==> config.mk <==
export PLATFORM = asap7
export DESIGN_NAME = pipe_hazard_ctrl_flat
export DESIGN_NICKNAME = d
export VERILOG_FILES = /design/src/rtl/pipe_hazard_if.sv /design/src/rtl/pipe_hazard_ctrl.sv /design/src/flat_wrapper.sv
export SDC_FILE = /design/constraint.sdc
export NUM_CORES = 1
export LEC_CHECK = 0
export BUFFER_PORTS_ARGS = -buffer_cell BUFx2_ASAP7_75t_R
export CAP_MARGIN = 20
export CORE_MARGIN = 0.75
export CORE_UTILIZATION = 49
export CORNER = WC
export CTS_CLUSTER_DIAMETER = 10
export DETAILED_ROUTE_END_ITERATION = 16
export PLACE_DENSITY_LB_ADDON = 0.15
export SYNTH_ARGS = -nofsm -noshare
export SYNTH_HDL_FRONTEND = slang
export SYNTH_SLANG_ARGS = --single-unit
export TNS_END_PERCENT = 5
==> constraint.sdc <==
# times in ps, capacitances in fF
create_clock -name clk -period 530 [get_ports clk]
set_input_delay 106 -clock clk [delete_from_list [all_inputs] [get_ports clk]]
set_output_delay 106 -clock clk [all_outputs]
set_load 10 [all_outputs]
==> src/rtl/pipe_hazard_if.sv <==
// rtl/pipe_hazard_if.sv - hazard information in, pipeline register controls out
// master: pipeline side; slave: pipe_hazard_ctrl.
interface pipe_hazard_if #(
  parameter int ASIZE  = 5,
  parameter int CWIDTH = 16
);
  logic [ASIZE-1:0]  id_rs1;
  logic [ASIZE-1:0]  id_rs2;
  logic              id_use_rs1;
  logic              id_use_rs2;
  logic              ex_memRead;
  logic              ex_wen;
  logic [ASIZE-1:0]  ex_waddr;
  logic              ex_redirect;
  logic              mem_req;
  logic              mem_ready;
  logic              pc_en;
  logic              ifid_en;
  logic              ifid_flush;
  logic              idex_en;
  logic              idex_flush;
  logic              exmem_en;
  logic              mem_err;
  logic [1:0]        state;
  logic [CWIDTH-1:0] stall_cnt;
  logic [CWIDTH-1:0] flush_cnt;

  modport master (
    output id_rs1, id_rs2, id_use_rs1, id_use_rs2, ex_memRead, ex_wen, ex_waddr,
           ex_redirect, mem_req, mem_ready,
    input  pc_en, ifid_en, ifid_flush, idex_en, idex_flush, exmem_en, mem_err,
           state, stall_cnt, flush_cnt
  );

  modport slave (
    input  id_rs1, id_rs2, id_use_rs1, id_use_rs2, ex_memRead, ex_wen, ex_waddr,
           ex_redirect, mem_req, mem_ready,
    output pc_en, ifid_en, ifid_flush, idex_en, idex_flush, exmem_en, mem_err,
           state, stall_cnt, flush_cnt
  );
endinterface

==> src/rtl/pipe_hazard_ctrl.sv <==
// rtl/pipe_hazard_ctrl.sv - 5-stage pipeline sequencer: load-use, redirect, memory wait
// Enables/flushes are combinational; state, watchdog and performance counters are registered.
module pipe_hazard_ctrl #(
  parameter int ASIZE   = 5,
  parameter int TIMEOUT = 15,
  parameter int CWIDTH  = 16
) (
  input  logic          clk,
  input  logic          rst,
  pipe_hazard_if.slave  bus
);
  typedef enum logic [1:0] {
    ST_RUN  = 2'b00,
    ST_WAIT = 2'b01,
    ST_ERR  = 2'b10
  } state_t;

  localparam logic [7:0]        TO_LIM  = 8'(TIMEOUT);
  localparam logic [CWIDTH-1:0] CNT_MAX = {CWIDTH{1'b1}};

  state_t            state_q, state_d;
  logic [7:0]        wait_q, wait_d;
  logic              err_q, err_d;
  logic [CWIDTH-1:0] stall_q, stall_d;
  logic [CWIDTH-1:0] flush_q, flush_d;

  logic load_use, mem_stall, apply_run;
  logic pc_en, ifid_en, ifid_flush, idex_en, idex_flush, exmem_en;

  assign load_use  = bus.ex_memRead & bus.ex_wen & (bus.ex_waddr != '0) &
                     ((bus.id_use_rs1 & (bus.id_rs1 == bus.ex_waddr)) |
                      (bus.id_use_rs2 & (bus.id_rs2 == bus.ex_waddr)));
  assign mem_stall = bus.mem_req & ~bus.mem_ready;

  always_ff @(posedge clk or negedge rst) begin
    if (!rst) begin
      state_q <= ST_RUN;
      wait_q  <= '0;
      err_q   <= 1'b0;
      stall_q <= '0;
      flush_q <= '0;
    end else begin
      state_q <= state_d;
      wait_q  <= wait_d;
      err_q   <= err_d;
      stall_q <= stall_d;
      flush_q <= flush_d;
    end
  end

  always_comb begin
    state_d = state_q;
    wait_d  = wait_q;
    err_d   = err_q;
    stall_d = stall_q;
    flush_d = flush_q;
    case (state_q)
      ST_RUN: begin
        if (mem_stall) begin
          state_d = ST_WAIT;
          wait_d  = 8'd1;
        end
      end
      ST_WAIT: begin
        if (bus.mem_ready) begin
          state_d = ST_RUN;
          wait_d  = '0;
        end else begin
          wait_d = wait_q + 8'd1;
          if (wait_d >= TO_LIM) begin
            state_d = ST_ERR;
            err_d   = 1'b1;
          end
        end
      end
      ST_ERR: err_d = 1'b1;
      default: state_d = ST_RUN;
    endcase
    // Counters saturate rather than wrap so long runs stay meaningful.
    if (!pc_en && stall_q != CNT_MAX) stall_d = stall_q + CWIDTH'(1);
    if (ifid_flush && flush_q != CNT_MAX) flush_d = flush_q + CWIDTH'(1);
  end

  // The exit cycle of MEM_WAIT applies any held redirect/load-use immediately.
  assign apply_run = ((state_q == ST_RUN) && !mem_stall) ||
                     ((state_q == ST_WAIT) && bus.mem_ready);

  always_comb begin
    pc_en      = 1'b0;
    ifid_en    = 1'b0;
    ifid_flush = 1'b0;
    idex_en    = 1'b0;
    idex_flush = 1'b0;
    exmem_en   = 1'b0;
    if (rst && apply_run) begin
      if (bus.ex_redirect) begin
        pc_en      = 1'b1;
        ifid_en    = 1'b1;
        ifid_flush = 1'b1;
        idex_en    = 1'b1;
        idex_flush = 1'b1;
        exmem_en   = 1'b1;
      end else if (load_use) begin
        idex_en    = 1'b1;
        idex_flush = 1'b1;
        exmem_en   = 1'b1;
      end else begin
        pc_en    = 1'b1;
        ifid_en  = 1'b1;
        idex_en  = 1'b1;
        exmem_en = 1'b1;
      end
    end
  end

  assign bus.pc_en      = pc_en;
  assign bus.ifid_en    = ifid_en;
  assign bus.ifid_flush = ifid_flush;
  assign bus.idex_en    = idex_en;
  assign bus.idex_flush = idex_flush;
  assign bus.exmem_en   = exmem_en;
  assign bus.mem_err    = err_q;
  assign bus.state      = state_q;
  assign bus.stall_cnt  = stall_q;
  assign bus.flush_cnt  = flush_q;
endmodule

==> src/flat_wrapper.sv <==
// flat-port wrapper written by rule: the top's interface ports become plain ports
module pipe_hazard_ctrl_flat 
#(
  parameter int ASIZE   = 5,
  parameter int TIMEOUT = 15,
  parameter int CWIDTH  = 16
)
  (clk, rst, bus_id_rs1, bus_id_rs2, bus_id_use_rs1, bus_id_use_rs2, bus_ex_memRead, bus_ex_wen, bus_ex_waddr, bus_ex_redirect, bus_mem_req, bus_mem_ready, bus_pc_en, bus_ifid_en, bus_ifid_flush, bus_idex_en, bus_idex_flush, bus_exmem_en, bus_mem_err, bus_state, bus_stall_cnt, bus_flush_cnt);
  pipe_hazard_if #(.ASIZE(ASIZE), .CWIDTH(CWIDTH)) bus_i ();
  input  logic clk;
  input  logic rst;
  input wire logic [$bits(bus_i.id_rs1)-1:0] bus_id_rs1;
  input wire logic [$bits(bus_i.id_rs2)-1:0] bus_id_rs2;
  input wire logic [$bits(bus_i.id_use_rs1)-1:0] bus_id_use_rs1;
  input wire logic [$bits(bus_i.id_use_rs2)-1:0] bus_id_use_rs2;
  input wire logic [$bits(bus_i.ex_memRead)-1:0] bus_ex_memRead;
  input wire logic [$bits(bus_i.ex_wen)-1:0] bus_ex_wen;
  input wire logic [$bits(bus_i.ex_waddr)-1:0] bus_ex_waddr;
  input wire logic [$bits(bus_i.ex_redirect)-1:0] bus_ex_redirect;
  input wire logic [$bits(bus_i.mem_req)-1:0] bus_mem_req;
  input wire logic [$bits(bus_i.mem_ready)-1:0] bus_mem_ready;
  output wire logic [$bits(bus_i.pc_en)-1:0] bus_pc_en;
  output wire logic [$bits(bus_i.ifid_en)-1:0] bus_ifid_en;
  output wire logic [$bits(bus_i.ifid_flush)-1:0] bus_ifid_flush;
  output wire logic [$bits(bus_i.idex_en)-1:0] bus_idex_en;
  output wire logic [$bits(bus_i.idex_flush)-1:0] bus_idex_flush;
  output wire logic [$bits(bus_i.exmem_en)-1:0] bus_exmem_en;
  output wire logic [$bits(bus_i.mem_err)-1:0] bus_mem_err;
  output wire logic [$bits(bus_i.state)-1:0] bus_state;
  output wire logic [$bits(bus_i.stall_cnt)-1:0] bus_stall_cnt;
  output wire logic [$bits(bus_i.flush_cnt)-1:0] bus_flush_cnt;
  assign bus_i.id_rs1 = bus_id_rs1;
  assign bus_i.id_rs2 = bus_id_rs2;
  assign bus_i.id_use_rs1 = bus_id_use_rs1;
  assign bus_i.id_use_rs2 = bus_id_use_rs2;
  assign bus_i.ex_memRead = bus_ex_memRead;
  assign bus_i.ex_wen = bus_ex_wen;
  assign bus_i.ex_waddr = bus_ex_waddr;
  assign bus_i.ex_redirect = bus_ex_redirect;
  assign bus_i.mem_req = bus_mem_req;
  assign bus_i.mem_ready = bus_mem_ready;
  assign bus_pc_en = bus_i.pc_en;
  assign bus_ifid_en = bus_i.ifid_en;
  assign bus_ifid_flush = bus_i.ifid_flush;
  assign bus_idex_en = bus_i.idex_en;
  assign bus_idex_flush = bus_i.idex_flush;
  assign bus_exmem_en = bus_i.exmem_en;
  assign bus_mem_err = bus_i.mem_err;
  assign bus_state = bus_i.state;
  assign bus_stall_cnt = bus_i.stall_cnt;
  assign bus_flush_cnt = bus_i.flush_cnt;
  pipe_hazard_ctrl #(.ASIZE(ASIZE), .TIMEOUT(TIMEOUT), .CWIDTH(CWIDTH)) u_core (.clk(clk), .rst(rst), .bus(bus_i));
endmodule
==> asap7_excerpts/config.mk <==
# Excerpt of asap7/config.mk
# A value set with ?= is a default, which the design's own settings replace.
export DONT_USE_CELLS          = *x1p*_ASAP7* *xp*_ASAP7*
export DONT_USE_CELLS          += SDF* ICG*
export IO_PLACER_H             ?= M4
export IO_PLACER_V             ?= M5
export PLACE_DENSITY ?= 0.60
export MIN_ROUTING_LAYER       ?= M2
export MIN_CLK_ROUTING_LAYER   ?= M4
export MAX_ROUTING_LAYER       ?= M7
==> asap7_excerpts/tech.lef <==
# Excerpt of asap7/lef/asap7_tech_1x_201209.lef
LAYER M1
  TYPE ROUTING ;
  DIRECTION VERTICAL ;
  PITCH 0.036 ;
  WIDTH 0.018 ;
END M1
LAYER M2
  TYPE ROUTING ;
  DIRECTION HORIZONTAL ;
  WIDTH 0.018 ;
  PITCH 0.045 0.036 ;
END M2
LAYER M3
  TYPE ROUTING ;
  DIRECTION VERTICAL ;
  PITCH 0.036 ;
  WIDTH 0.018 ;
END M3
LAYER M4
  TYPE ROUTING ;
  DIRECTION HORIZONTAL ;
  PITCH 0.048 ;
  WIDTH 0.024 ;
END M4
LAYER M5
  TYPE ROUTING ;
  DIRECTION VERTICAL ;
  PITCH 0.048 ;
  WIDTH 0.024 ;
END M5
LAYER M6
  TYPE ROUTING ;
  DIRECTION HORIZONTAL ;
  PITCH 0.064 ;
  WIDTH 0.032 ;
END M6
LAYER M7
  TYPE ROUTING ;
  DIRECTION VERTICAL ;
  PITCH 0.064 ;
  WIDTH 0.032 ;
  TYPE ROUTING ;
  DIRECTION VERTICAL ;
END M7
# Excerpt of asap7/lef/asap7sc7p5t_28_R_1x_220121a.lef
SITE asap7sc7p5t
  CLASS CORE ;
  SIZE 0.054 BY 0.270 ;
END asap7sc7p5t
==> asap7_excerpts/setRC.tcl <==
# Excerpt of asap7/setRC.tcl
# Resistance in kohm and capacitance in fF, per um of wire. Final timing uses extracted values instead.
set_layer_rc -layer M2 -resistance 4.62311E-02 -capacitance 1.84542E-01
set_layer_rc -layer M3 -resistance 3.63251E-02 -capacitance 1.53955E-01
set_layer_rc -layer M4 -resistance 2.03083E-02 -capacitance 1.89434E-01
set_layer_rc -layer M5 -resistance 1.93005E-02 -capacitance 1.71593E-01
set_layer_rc -layer M6 -resistance 1.18619E-02 -capacitance 1.76146E-01
set_layer_rc -layer M7 -resistance 1.25311E-02 -capacitance 1.47030E-01
set_wire_rc -signal -resistance 3.23151E-02 -capacitance 1.73323E-01
set_wire_rc -clock -resistance 5.13971E-02 -capacitance 1.44549E-01
==> asap7_excerpts/cells.lib <==
/* An excerpt, not the whole library; the values are those that the flow read. Cells: for some kinds
   of gate, the type with the most instances after synthesis of run 1. Some cells of the worst setup
   path after layout of run 1 are included. Some of that path's arcs have their delay table, in
   full. Further tables are examples, with their first few index points only. Units and nominal
   conditions, the same in each file, are given once. Everything else is left out. */
/* asap7/lib/NLDM/asap7sc7p5t_INVBUF_RVT_SS_nldm_220122.lib.gz */
library (asap7sc7p5t_INVBUF_RVT_SS_nldm_211120) {
  delay_model : table_lookup;
  capacitive_load_unit (1,ff);
  leakage_power_unit : "1pW";
  time_unit : "1ps";
  voltage_unit : "1V";
  input_threshold_pct_fall : 50;
  input_threshold_pct_rise : 50;
  nom_temperature : 100;
  nom_voltage : 0.63;
  output_threshold_pct_fall : 50;
  output_threshold_pct_rise : 50;
  slew_lower_threshold_pct_fall : 10;
  slew_lower_threshold_pct_rise : 10;
  slew_upper_threshold_pct_fall : 90;
  slew_upper_threshold_pct_rise : 90;
  operating_conditions (PVT_0P63V_100C) {
    process : 1;
    temperature : 100;
    voltage : 0.63;
  }
  cell (INVx1_ASAP7_75t_R) {
    area : 0.04374;
    leakage_power () {
      value : 707.158;
    }
    pin (Y) {
      direction : output;
      function : "!A";
      max_capacitance : 46.08;
    }
    pin (A) {
      direction : input;
      capacitance : 0.578766;
    }
  }
}
/* asap7/lib/NLDM/asap7sc7p5t_SEQ_RVT_SS_nldm_220123.lib */
library (asap7sc7p5t_SEQ_RVT_SS_nldm_220123) {
  lu_table_template (delay_template_7x7) {
    variable_1 : input_net_transition;
    variable_2 : total_output_net_capacitance;
  }
  power_lut_template (passive_power_template_7x1) {
    variable_1 : input_transition_time;
  }
  cell (DFFASRHQNx1_ASAP7_75t_R) {
    area : 0.37908;
    leakage_power () {
      value : 4004.39;
    }
    pin (QN) {
      direction : output;
      function : "IQN";
      max_capacitance : 46.08;
      timing () {
        related_pin : "CLK";
        timing_sense : non_unate;
        timing_type : rising_edge;
        cell_fall (delay_template_7x7) {
          index_1 ("5, 10, 20, 40, 80, 160, 320");
          index_2 ("0.72, 1.44, 2.88, 5.76, 11.52, 23.04, 46.08");
          values ( \
            "80.3453, 89.6984, 103.894, 124.444, 157.11, 215.258, 327.35", \
            "82.1774, 91.5516, 105.75, 126.286, 158.988, 217.08, 329.112", \
            "85.879, 95.2297, 109.433, 129.978, 162.66, 220.817, 332.963", \
            "92.7843, 102.134, 116.347, 136.878, 169.595, 227.733, 339.94", \
            "103.8, 113.186, 127.4, 147.952, 180.674, 238.76, 350.848", \
            "119.48, 128.851, 143.06, 163.615, 196.357, 254.443, 366.515", \
            "141.763, 151.05, 165.217, 185.76, 218.484, 276.574, 388.898" \
          );
        }
      }
    }
    pin (CLK) {
      direction : input;
      capacitance : 0.433982;
      internal_power () {
        when : "(!D * !RESETN * !SETN * !QN)";
        rise_power (passive_power_template_7x1) {
          index_1 ("5, 10");
          values ( \
            "0.212268, 0.210696" \
          );
        }
      }
    }
    pin (D) {
      direction : input;
      capacitance : 0.527811;
    }
    pin (RESETN) {
      direction : input;
      capacitance : 0.704025;
    }
    pin (SETN) {
      direction : input;
      capacitance : 1.02641;
    }
    ff (IQN,IQNN) {
      clear : "!SETN";
      clocked_on : "CLK";
      next_state : "!D";
      preset : "!RESETN";
    }
  }
}
/* asap7/lib/NLDM/asap7sc7p5t_SIMPLE_RVT_SS_nldm_211120.lib.gz */
library (asap7sc7p5t_SIMPLE_RVT_SS_nldm_211120) {
  lu_table_template (delay_template_7x7_x1) {
    variable_1 : input_net_transition;
    variable_2 : total_output_net_capacitance;
  }
  power_lut_template (power_template_7x7_x1) {
    variable_1 : input_transition_time;
    variable_2 : total_output_net_capacitance;
  }
  cell (OR5x1_ASAP7_75t_R) {
    area : 0.11664;
    pin (Y) {
      direction : output;
      function : "(A) + (B) + (C) + (D) + (E)";
      max_capacitance : 46.08;
      timing () {
        related_pin : "D";
        timing_sense : positive_unate;
        timing_type : combinational;
        cell_fall (delay_template_7x7_x1) {
          index_1 ("5, 10, 20, 40, 80, 160, 320");
          index_2 ("0.72, 1.44, 2.88, 5.76, 11.52, 23.04, 46.08");
          values ( \
            "69.546, 76.6316, 87.8139, 105.88, 136.812, 193.92, 305.612", \
            "70.6704, 77.7571, 88.9359, 107.023, 137.926, 195.044, 306.767", \
            "72.6214, 79.7066, 90.896, 108.955, 139.894, 196.992, 308.696", \
            "75.9131, 82.9926, 94.1743, 112.245, 143.154, 200.287, 311.997", \
            "81.584, 88.6694, 99.8168, 117.873, 148.839, 205.947, 317.661", \
            "89.0666, 96.4455, 108.16, 126.682, 158.154, 215.469, 327.197", \
            "99.0578, 106.962, 119.133, 138.457, 170.528, 228.652, 341.015" \
          );
        }
      }
    }
    pin (A) {
      direction : input;
      capacitance : 0.483058;
    }
    pin (B) {
      direction : input;
      capacitance : 0.434739;
    }
    pin (C) {
      direction : input;
      capacitance : 0.433194;
    }
    pin (D) {
      direction : input;
      capacitance : 0.434474;
    }
    pin (E) {
      direction : input;
      capacitance : 0.47167;
    }
  }
  cell (XNOR2x2_ASAP7_75t_R) {
    area : 0.16038;
    leakage_power () {
      value : 3279.96;
    }
    pin (Y) {
      direction : output;
      function : "(A * B) + (!A * !B)";
      max_capacitance : 92.16;
      internal_power () {
        related_pin : "B";
        when : "!A";
        rise_power (power_template_7x7_x1) {
          index_1 ("5, 10, 20");
          index_2 ("1.44, 2.88, 5.76");
          values ( \
            "0.379542, 0.384957, 0.390199", \
            "0.376069, 0.38137, 0.386632", \
            "0.372643, 0.377975, 0.383263" \
          );
        }
      }
    }
    pin (A) {
      direction : input;
      capacitance : 0.902191;
    }
    pin (B) {
      direction : input;
      capacitance : 0.858791;
    }
  }
}
* Yosys cells after proc, flatten, opt, wreduce, memory -nomap -nowiden *
Cells that the tools add are included.

cells by class
  equality and inequality tests = 10
  bitwise operators = 9
  magnitude comparators = 1
  add/sub/neg operators = 3
  mux-type cells = 19
  reduce and logical (&&, ||, !) cells = 15

operators by type and width
  kind                                                                                  count
  16-bit by 1-bit adder with 16-bit output (second input constant)                      2
  16-bit != test (second input constant)                                                2
  8-bit 2-to-1 mux                                                                      2
  8-bit one-hot mux with 2 select lines                                                 1
  1-bit 2-to-1 mux                                                                      11
  5-bit equality test                                                                   2
  8-bit by 1-bit adder with 8-bit output (second input constant)                        1
  8-bit by 4-bit greater-or-equal comparator with 1-bit output (second input constant)  1
  1-bit bitwise AND                                                                     6
  2-bit 2-to-1 mux                                                                      3
  2-bit one-hot mux with 3 select lines                                                 1
  3-bit AND reduction                                                                   2
  1-bit logical AND                                                                     5
  5-bit nonzero test                                                                    1
  2-bit by 1-bit != test with 1-bit output (second input constant)                      2
  2-bit nonzero test                                                                    2
  3-bit by 2-bit != test with 1-bit output (second input constant)                      1
  2-bit by 1-bit equality test with 1-bit output (second input constant)                1
  2-bit equality test (second input constant)                                           1
  1-bit logical NOT                                                                     2
  2-bit logical NOT                                                                     1
  2-bit != test (second input constant)                                                 1
  1-bit inverter                                                                        2
  1-bit one-hot mux with 2 select lines                                                 1
  3 further kinds                                                                       3

storage, ports and cells
  logic and storage cells = 62
  input bits = 24
  bits in registers = 43

* Logic depth before layout (Yosys ltp) *
Gate-level depths: netlist of run 1.

  depth after elaboration = 9
  mapped depth = 8
  depth with buffers taken out = 7

* Least setup slack after synthesis of run 1 *
Ideal clock, no wire load.

  path type = reg2out
  start point = register u_core.state_q[0] (netlist: u_core.bus.state[0])
  end point = output port bus_pc_en
  required time = 424.0 ps
  path slack = -51.9 ps
  buffers on the path = 1
  arrival time = 475.9 ps
  cell stages (with the launch flop) = 6
  cell sequence = DFFASRHQNx1 INVx1 OA21x2 OR2x2 NOR2x1 BUFx2

on the way
  word-level cells in the longest chain between the ends = 5
  elaborated cells on any way between the ends = 7
  classes of those cells = eq/ne: 1; mux: 1; reduce/logical: 5

ends and longest elaborated chain
  element                                                                              line                                            text
  start: declaration                                                                   pipe_hazard_ctrl.sv:21                          state_t state_q, state_d;
  start signal: assignment                                                             pipe_hazard_ctrl.sv:43                          state_q <= state_d;
  2-bit by 1-bit equality test with 1-bit output or 2-bit logical NOT (tied branches)  pipe_hazard_ctrl.sv:86, pipe_hazard_ctrl.sv:85
  1-bit logical AND (on tied branches)                                                 pipe_hazard_ctrl.sv:86, pipe_hazard_ctrl.sv:85
  1-bit logical OR *                                                                   pipe_hazard_ctrl.sv:85                          assign apply_run = ((state_q == ST_RUN) && !mem_stall) ||
  1-bit logical AND *                                                                  pipe_hazard_ctrl.sv:95                          if (rst && apply_run) begin
  1-bit 2-to-1 mux *                                                                   -
  end: declaration                                                                     flat_wrapper.sv:22                              output wire logic [$bits(bus_i.pc_en)-1:0] bus_pc_en;

Every way passes the cells marked *; elsewhere a longest branch is shown, timed or not.

* Final worst setup path of run 1 *
  start point = register u_core.stall_q[0] (netlist: u_core.bus.stall_cnt[0])
  end point = register u_core.stall_q[10] (netlist: u_core.bus.stall_cnt[10])

on the way
  word-level cells in the longest chain between the ends = 2
  elaborated cells on any way between the ends = 3
  classes of those cells = add/sub: 1; eq/ne: 1; reduce/logical: 1

ends and longest elaborated chain
  element                                                                                           line                    text
  start: declaration                                                                                pipe_hazard_ctrl.sv:24  logic [CWIDTH-1:0] stall_q, stall_d;
  start signal: assignment                                                                          pipe_hazard_ctrl.sv:46  stall_q <= stall_d;
  parallel branches: the longest is 2 deep, another holds 16-bit by 1-bit adder with 16-bit output  -

Parallel ways; which one is timed is not known.
A chain may end at the register's enable or synchronous reset.

* The excerpt's cells in the synthesized netlist of run 1 *
cells by type
  library cell                   count  area of all instances (um2)
  INVx1                          50     2.187
  DFFASRHQNx1                    43     16.300
  XNOR2x2                        21     3.368
  OR5x1                          5      0.583
  types not in the excerpt (28)  131    13.414
  total                          250    35.852

* Slew, load and delay along the final worst setup path of run 1 *
Loads are pin plus wire capacitance. Wire resistance can move a delay away from a plain table lookup.

start of the path
  path type = reg2reg
  launch clock arrival = 82.7 ps

arc by arc
  library cell  arc        edges         wire delay to the input (ps)  input transition (ps)  fanout  load (fF)  cell delay (ps)  output arrival (ps)
  DFFASRHQNx1   CLK -> QN  rise -> fall  0.0                           64.3                   2       1.13       104.7            187.4
  OR4x1         D -> Y     fall -> fall  0.1                           40.1                   2       1.32       68.1             255.6
  OR4x1         B -> Y     fall -> fall  0.1                           28.7                   2       1.50       64.7             320.4
  OR5x1         D -> Y     fall -> fall  0.2                           31.4                   2       1.24       79.6             400.1
  OR4x1         B -> Y     fall -> fall  0.1                           32.0                   2       1.46       65.1             465.2
  OA21x2        B -> Y     fall -> fall  0.1                           31.2                   5       3.80       41.0             506.3
  AND5x1        E -> Y     fall -> fall  0.4                           30.4                   1       0.84       43.9             550.7
  XNOR2x2       B -> Y     fall -> rise  0.1                           15.1                   1       0.57       42.2             592.9

end of the path
  arrival time = 592.9 ps
  required time = 594.7 ps
  path slack = 1.8 ps

==> flow_summary.toml, run 1 <==
[synthesis]
synthesis.area_um2 = 35.85
yosysTopAreaCell = "DFFASRHQNx1"
synth_seq_area_share = 0.4547
yosys_warnings = 1
synth.area.top_cells = "DFFASRHQNx1, XNOR2x2, INVx1, OR3x1, OAI21x1"
yosys_register_bits = 43
synth_cell_types = 32
syn_area_per_cell_um2 = 0.1434
synth_top_cell_area_share = 0.4547
synthCells = 250

[timing]
finClkSkew_ps = 11.19
rsz0062_at_grt = "true"
tightest_slew_ps = 198.9
setup_violations = 0
drv_slew = 0
period_minus_slack_ps = 528.2
fmax_ghz = 1.893
max_slew_margin = 0.3785
min_period_over_period = 0.9966
hold_viol = 0
finalWorstSetupSlack_ps = 1.779

[drt]
top_layer = "M5"
route.m4.wl_um = 76
dr_wl_m3_um = 305
wl_per_cell_um = 1.418
drtIter0Drc = 20
drc = 0
drt_first_pass_iters = 3
ant_nets = 0
via_per_inst = 5.856
vias = 2606
wl_m2_um = 227
wl_um = 631

[layout]
fin_cells = 445
diodes = 0
layout-drive-gt1-share = 0.4125
area_growth_pct = 29.65
fillers = 419
final_nets = 406
final_cell_mix = "BUFx2, INVx1, DFFASRHQNx1, TIEHIx1, XNOR2x2"
final_area_um2 = 46.48
final_common_cell = "BUFx2"

[clocking]
cts_buffer_depth = 2
root_buffer = "BUFx2"
hold_buffers = 0
clk_latency_ps = 83
cts_buffers = 5
cts.sinks = 43
cts_tree = "done"
cts_max_level = 2
clk_pin_slew_ps = 64

[run_status]
status = "finished clean"

[placement]
place_congestion = 0.5712
dp_cells = 435
io_buffers = 64
hpwl_um = 505.1
post-place-ws_ps = -4.206
placed_cell_area_um2 = 45.53

[hold_path]
hp-class = "in -> reg"

[grt]
grt_pass1_wl_mm = 1.057
grt_pass1_vias = 2502
grt_max_degree = 44
grt.total_usage = 0.08009
grt_overflow = 0

[floorplanning]
die-area_um2 = 101.1
coreArea_um2 = 71.41
initial_utilization = 0.5020
ioPinCount = 65
die_y_um = 10.05
fp.dieW_um = 10.05
rows = 31

[setup_path]
cp.required_ps = 595
endpoint_kind = "flop"
arrival_ps = 593
cp-start-kind = "flop"
worstPathMaxFanout = 5
criticalPathCategory = "reg -> reg"

[power_and_ir_drop]
p_per_area_nw_per_um2 = 8158
power.leakage_nw = 470.4
ir_drop_v = 0.003055

[job]
maxCapViolations = 0
## path summary, 6_finish.rpt
kind	from	endpoint	slack, ps	cells after the start
worst max-delay path	u_core.bus.stall_cnt[0]	u_core.bus.stall_cnt[10]	2	7
min in group asynchronous	rst	u_core.bus.stall_cnt[1]	71	2
worst min register to register	u_core.bus.flush_cnt[15]	u_core.bus.flush_cnt[15]	87	1
worst max register to register	u_core.bus.stall_cnt[0]	u_core.bus.stall_cnt[10]	2	7
max in group asynchronous	rst	u_core.bus.stall_cnt[8]	398	2
worst min-delay path	bus_mem_ready	u_core.wait_q[0]	56	3
## Yosys cell counts
library cell  count
TIEHIx1           1
OA21x2           10
AO21x1            6
OA211x2           1
OR3x1            15
OR5x1             5
AND3x2            2
DFFASRHQNx1      43
AND5x1            2
OAI21x1          11
XNOR2x2          21
INVx2             2
INVx1            50
OA222x2           1
AND3x1            7
AO22x1            3
AND2x4            1
AOI22x1           1
AO32x1            2
OR2x2             6
OR2x4             1
AND4x2            3
XNOR2x1           7
BUFx6f            1
NAND2x1           8
NOR2x1            8
XOR2x2            1
AOI21x1           4
AND4x1            2
AND2x2           10
BUFx2             5
OR4x1            10
## state kept, by name (all words and copies together), names as in the netlist
signal,flops
u_core.bus.stall_cnt,16
u_core.wait_q,8
u_core.bus.mem_err,1
u_core.bus.state,2
u_core.bus.flush_cnt,16
## critical path, cell delays in order, from the launching register on
cell         delay, ps
DFFASRHQNx1        105
OR4x1               68
OR4x1               65
OR5x1               80
OR4x1               65
OA21x2              41
AND5x1              44
XNOR2x2             42
## repair_timing
item / in CTS / in global routing
pin swaps: 2 / 3
setup endpoints to repair: 7 / 15
endpoints found under the hold margin: 0 / 0
resized for setup: 2 / 5
gates cloned: 0 / 1
setup buffers: 0 / 1
## area by class of cell
| type | count | area (um2) | share of cell area |
|---|---|---|---|
| inverter | 52 | 2.318 | 0.04987 |
| sequential | 43 | 16.30 | 0.3507 |
| multi-input combinational | 149 | 16.91 | 0.3639 |
| clock buffer | 6 | 0.4374 | 0.009410 |
| tap | 62 | 1.808 | 0.03890 |
| timing repair buffer | 88 | 6.678 | 0.1437 |
| clock inverter | 2 | 0.1458 | 0.003137 |
| tie | 43 | 1.881 | 0.04046 |
## power breakdown
part	internal (mW)	switching (mW)	leakage [nW]
clock	0.0104	0.0247	7.78
sequential	0.102	0.0214	106
combinational	0.0775	0.143	357
## cell families (layout without fill, tap and decap cells)
logic type,Yosys count,after routing,share of synthesized area
other,1,43,0.001220
AOI/OAI and AO/OA,39,40,0.1216
DFF,43,43,0.4547
and+or+nand+nor,80,80,0.2115
buffers and inverters,58,148,0.07849
xor gates and xnor gates,29,29,0.1326
## layer usage
metal,GRT usage,up-vias
M1,-,1029
M2,0.1739,1385
M3,0.1589,164
M4,0.03596,28
M5,0.02387,0
M6,0,0
M7,0,-
## metrics by stage
step             util  hold WS (ps)  TNS (ps)  power (mW)
2_1_floorplan       -         77.75    -45.58      0.2965
3_3_place_gp   0.6376         87.22         0      0.3429
3_5_place_dp   0.6376         90.28    -10.30      0.3447
4_1_cts        0.6462         52.54    -9.524      0.3785
5_1_grt        0.6509         50.44    -46.92      0.3919
6_report       0.6509         55.72         0      0.3792
(Power assumes the default switching activity.)
==> run 2: changes to the inputs <==
Settings changed: CELL_PAD_IN_SITES_DETAIL_PLACEMENT from default to 1, CELL_PAD_IN_SITES_GLOBAL_PLACEMENT from default to 2, CORE_UTILIZATION 49 to 32.
==> run 2 against run 1 <==
Against the previous run: hold slack got worse by 7.0 ps; largest cell class unchanged; sequential share of layout area fell by 0.54 points; clock skew fell by 0.87 ps; setup slack got worse by 13 ps; critical endpoint is now u_core.bus.stall_cnt[8]; clock power barely moved; register-to-register slack got worse by 13 ps; wire length rose by 14%; via count barely moved; sequential power barely moved; critical path depth rose by 1; the run now ends with negative setup slack unresolved.
==> flow_summary.toml, run 2 (synthesis gave the netlist of run 1 again) <==
[floorplanning]
rows = 38
initial_utilization = 0.3318
ioPinCount = 65
die-area_um2 = 146.0
coreArea_um2 = 108.0
die_y_um = 12.08
fp.dieW_um = 12.08

[hold_path]
hp-class = "in -> reg"

[layout]
final_nets = 409
diodes = 0
final_cell_mix = "BUFx2, INVx1, DFFASRHQNx1, TIEHIx1, XNOR2x2"
layout-drive-gt1-share = 0.4223
fin_cells = 462
final_common_cell = "BUFx2"
area_growth_pct = 31.68
fillers = 747

[drt]
wl_m2_um = 299
drc = 0
drt_first_pass_iters = 3
dr_wl_m3_um = 340
vias = 2604
ant_nets = 0
wl_um = 722
via_per_inst = 5.636
route.m4.wl_um = 57
wl_per_cell_um = 1.563
drtIter0Drc = 33

[setup_path]
arrival_ps = 592
endpoint_kind = "flop"
critPathBufInv = 1
crit_chain = "OR4x1, OR4x1, OR5x1, OR4x1, BUFx3, OA21x2, AND3x2, XNOR2x1"
cp.required_ps = 581
cp-start-kind = "flop"
crit_path_top_delay_cell = "DFFASRHQNx1"
critPathMostFrequentCell = "OR4x1"
crit_family = "simple AND/OR/NAND/NOR gates"
criticalPathCategory = "reg -> reg"
worstPathMaxFanout = 6
max_stage_delay_ps = 105

[timing]
finalWorstSetupSlack_ps = -11.10
hold_ws_ps = 48.70
finClkSkew_ps = 10.31
period_minus_slack_ps = 541.1
fmax_ghz = 1.848
rsz0062_at_grt = "true"
max_slew_margin = 0.3614
drv_slew = 0
setup_violations = 5
tightest_slew_ps = 204.4
min_period_over_period = 1.021
finalSetupTns_ps = -32.90
hold_viol = 0

[run_status]
status = "finished with violations"
violations = "negative setup slack"

[grt]
grt_max_degree = 44
grt_pass1_wl_mm = 1.203
grt_pass1_vias = 2647
grt_overflow = 0
grt.total_usage = 0.06252

[clocking]
cts_tree = "done"
cts_max_level = 2
clk_pin_slew_ps = 62
cts_buffers = 5
hold_buffers = 0
clk_latency_ps = 84
cts_buffer_depth = 2
cts.sinks = 43
root_buffer = "BUFx2"

[power_and_ir_drop]
power.leakage_nw = 474.4
p_per_area_nw_per_um2 = 8071
ir_drop_v = 0.002950
p_total_mw = 0.3810

[placement]
hpwl_um = 564.4
io_buffers = 64
dp_cells = 450
place_congestion = 0.5410
post-place-ws_ps = -15.33

[job]
maxCapViolations = 0
## run 2: where the power goes
part	total, mW	leakage [nW]	switching, mW	internal (mW)
combinational	0.223	361	0.145	0.0780
clock	0.0351	7.78	0.0247	0.0104
sequential	0.123	106	0.0212	0.102
## run 2: layout make-up
type / instances / area (um2) / area share
repair buffers: 91 / 6.867 / 0.1455
well taps: 76 / 2.216 / 0.04694
clock inverters: 2 / 0.1458 / 0.003088
clock buffers: 6 / 0.4374 / 0.009265
flip-flops and latches: 43 / 16.30 / 0.3453
tie cells: 43 / 1.881 / 0.03984
multi-input cells: 149 / 17.03 / 0.3607
inverters: 52 / 2.333 / 0.04941
## run 2: per-stage QoR
stage | area (um2) | utilization
floorplan | 37.76 | -
global placement | 45.91 | 0.4250
detailed placement | 45.91 | 0.4250
CTS | 47.08 | 0.4358
global route | 47.21 | 0.4370
finish | 47.21 | 0.4370
## run 2: routing by layer
| metal | track usage | part of all wire |
|---|---|---|
| M4 | 0.02919 | 0.079 |
| M6 | 0 | 0 |
| M5 | 0.02043 | 0.035 |
| M3 | 0.1183 | 0.47 |
| M7 | 0 | 0 |
| M2 | 0.1403 | 0.41 |
## run 2: path summary, 6_finish.rpt
kind	from	to	slack (ps)	depth (start not counted)
worst max-delay path	u_core.bus.stall_cnt[2]	u_core.bus.stall_cnt[8]	-11	8
worst min-delay path	bus_mem_ready	u_core.wait_q[0]	49	3
worst max register to register	u_core.bus.stall_cnt[2]	u_core.bus.stall_cnt[8]	-11	8
worst min register to register	u_core.bus.flush_cnt[15]	u_core.bus.flush_cnt[15]	85	1
max in group asynchronous	rst	u_core.bus.flush_cnt[10]	397	2
min in group asynchronous	rst	u_core.bus.stall_cnt[1]	77	2
## run 2: worst register-to-register path: stages, from the launching register on
cell and delay [ps]:
DFFASRHQNx1 105, OR4x1 70, OR4x1 63, OR5x1 80, OR4x1 64, BUFx3 32, OA21x2 34, AND3x2 40
XNOR2x1 20
## run 2: timing repair
item,4_1_cts,5_1_grt
resized for setup,8,4
cloned,1,0
setup buffers,2,1
pin swaps,7,3
endpoints found under the setup margin,11,20
==> run 3: changes to the inputs <==
Settings changed: GPL_TIMING_DRIVEN from default to 0, PLACE_DENSITY from default to 0.75, PLACE_DENSITY_LB_ADDON 0.15 to default.
==> run 3 against run 2 <==
Against the previous run: the flow still finishes with violations (negative setup slack); fmax down 0.15%; sequential share of layout area up 0.69 points; critical path depth is the same; power down 0.99%.
==> flow_summary.toml, run 3 (synthesis gave the netlist of run 1 again) <==
[run_status]
status = "finished with violations"
violations = "negative setup slack"

[timing]
min_period_over_period = 1.023
max_slew_margin = 0.5135
drv_slew = 0
finClkSkew_ps = 9.152
tightest_slew_ps = 155.7
finalWorstSetupSlack_ps = -11.93
setup_violations = 8
rsz0062_at_grt = "true"
fmax_ghz = 1.845
period_minus_slack_ps = 541.9
hold_viol = 0
finalSetupTns_ps = -61.57

[layout]
final_cell_mix = "BUFx2, INVx1, DFFASRHQNx1, TIEHIx1, XNOR2x2"
final_nets = 396
diodes = 0
fillers = 717
layout-drive-gt1-share = 0.4102
final_common_cell = "BUFx2"
final_area_um2 = 46.29
fin_cells = 449
area_growth_pct = 29.12

[setup_path]
cp-startpoint = "u_core.bus.stall_cnt[0]"
reg2reg_from = "u_core.bus.stall_cnt[0]"
cp.required_ps = 582
arrival_ps = 594
criticalPathCategory = "reg -> reg"
r2r-end = "u_core.bus.stall_cnt[8]"
reg2reg_depth = 8
endpoint_kind = "flop"
cp-start-kind = "flop"
r2r_slack_ps = -12
worstPathMaxFanout = 6

[grt]
grt_overflow = 0
grt_pass1_vias = 2561
grt_pass1_wl_mm = 1.154
grt_max_degree = 45
grt.total_usage = 0.05938

[clocking]
root_buffer = "BUFx2"
cts_tree = "done"
clk_pin_slew_ps = 64
cts_buffer_depth = 2
cts_buffers = 5
hold_buffers = 0
cts_max_level = 2
cts.sinks = 43
clk_latency_ps = 84

[job]
maxCapViolations = 0

[drt]
ant_nets = 0
drt_first_pass_iters = 2
wl_per_cell_um = 1.548
drc = 0
via_per_inst = 5.686
drtIter0Drc = 51
wl_um = 695
vias = 2553

[floorplanning]
coreArea_um2 = 108.0
initial_utilization = 0.3318
ioPinCount = 65
die-area_um2 = 146.0
rows = 38
die_y_um = 12.08
fp.dieW_um = 12.08

[placement]
hpwl_um = 540.9
place_congestion = 0.5397
placed_cell_area_um2 = 44.64
io_buffers = 64
dp_cells = 432

[power_and_ir_drop]
p_per_area_nw_per_um2 = 8149
power.leakage_nw = 463.7
ir_drop_v = 0.003829

[hold_path]
hp-class = "in -> async"
run 3: layout make-up:
class	instances	area, um2	area share
Clock inverter	2	0.1458	0.003150
Inverter	52	2.377	0.05134
Tap cell	76	2.216	0.04787
Timing Repair Buffer	73	5.657	0.1222
Sequential cell	43	16.30	0.3521
Tie cell	43	1.881	0.04063
Multi-Input combinational cell	148	16.77	0.3622
Buffer	6	0.5103	0.01102
Clock buffer	6	0.4374	0.009449
run 3: through the flow:
| stage | power, mW | utilization | worst slack (ps) | hold WS, ps |
|---|---|---|---|---|
| 4_1_cts | 0.3797 | 0.4269 | -16.28 | 30.11 |
| 3_3_place_gp | 0.3353 | 0.4132 | -133.9 | 85.93 |
| 3_5_place_dp | 0.3370 | 0.4132 | -142.4 | 88.30 |
| 5_1_grt | 0.3917 | 0.4285 | -29.34 | 28.06 |
| 6_report | 0.3772 | 0.4285 | -11.93 | 30.99 |
| 2_1_floorplan | 0.2965 | - | -10.59 | 77.75 |
run 3: where the power goes:
group	internal (mW)	total, mW	switching (mW)
combinational	0.0752	0.215	0.140
clock	0.0104	0.0356	0.0253
sequential	0.102	0.126	0.0247
run 3: how the worst max path moves through the flow:
stage	cells after the start	slack, ps	to
5_1_grt	8	-29	u_core.bus.stall_cnt[8]
3_5_place_dp	8	-142	u_core.bus.flush_cnt[13]
3_3_place_gp	8	-134	u_core.bus.flush_cnt[13]
6_report	8	-12	u_core.bus.stall_cnt[8]
2_1_floorplan	5	-11	bus_idex_flush
4_1_cts	8	-16	u_core.bus.stall_cnt[8]
run 3: repair_timing:
action	4_1_cts	5_1_grt
gates resized for setup	13	8
hold endpoints to repair	0	0
gates cloned	1	0
setup buffers	8	0
setup endpoints to repair	24	19
pin swaps	5	3
run 3: critical path: stages, from the launching register on:
cell and delay [ps]:
DFFASRHQNx1 106, OR4x1 69, OR4x1 62, OR5x1 80, OR4x1 62, OA21x2 41, BUFx6f 36, AND3x2 33
XNOR2x1 19
run 3: layer usage:
metal / track usage / vias to the layer above / wire [um]
M7: 0 / - / 0
M6: 0 / 0 / 0
M5: 0.02350 / 0 / 24
M4: 0.02757 / 28 / 64
M3: 0.1117 / 107 / 327
M2: 0.1307 / 1412 / 279
M1: - / 1006 / -
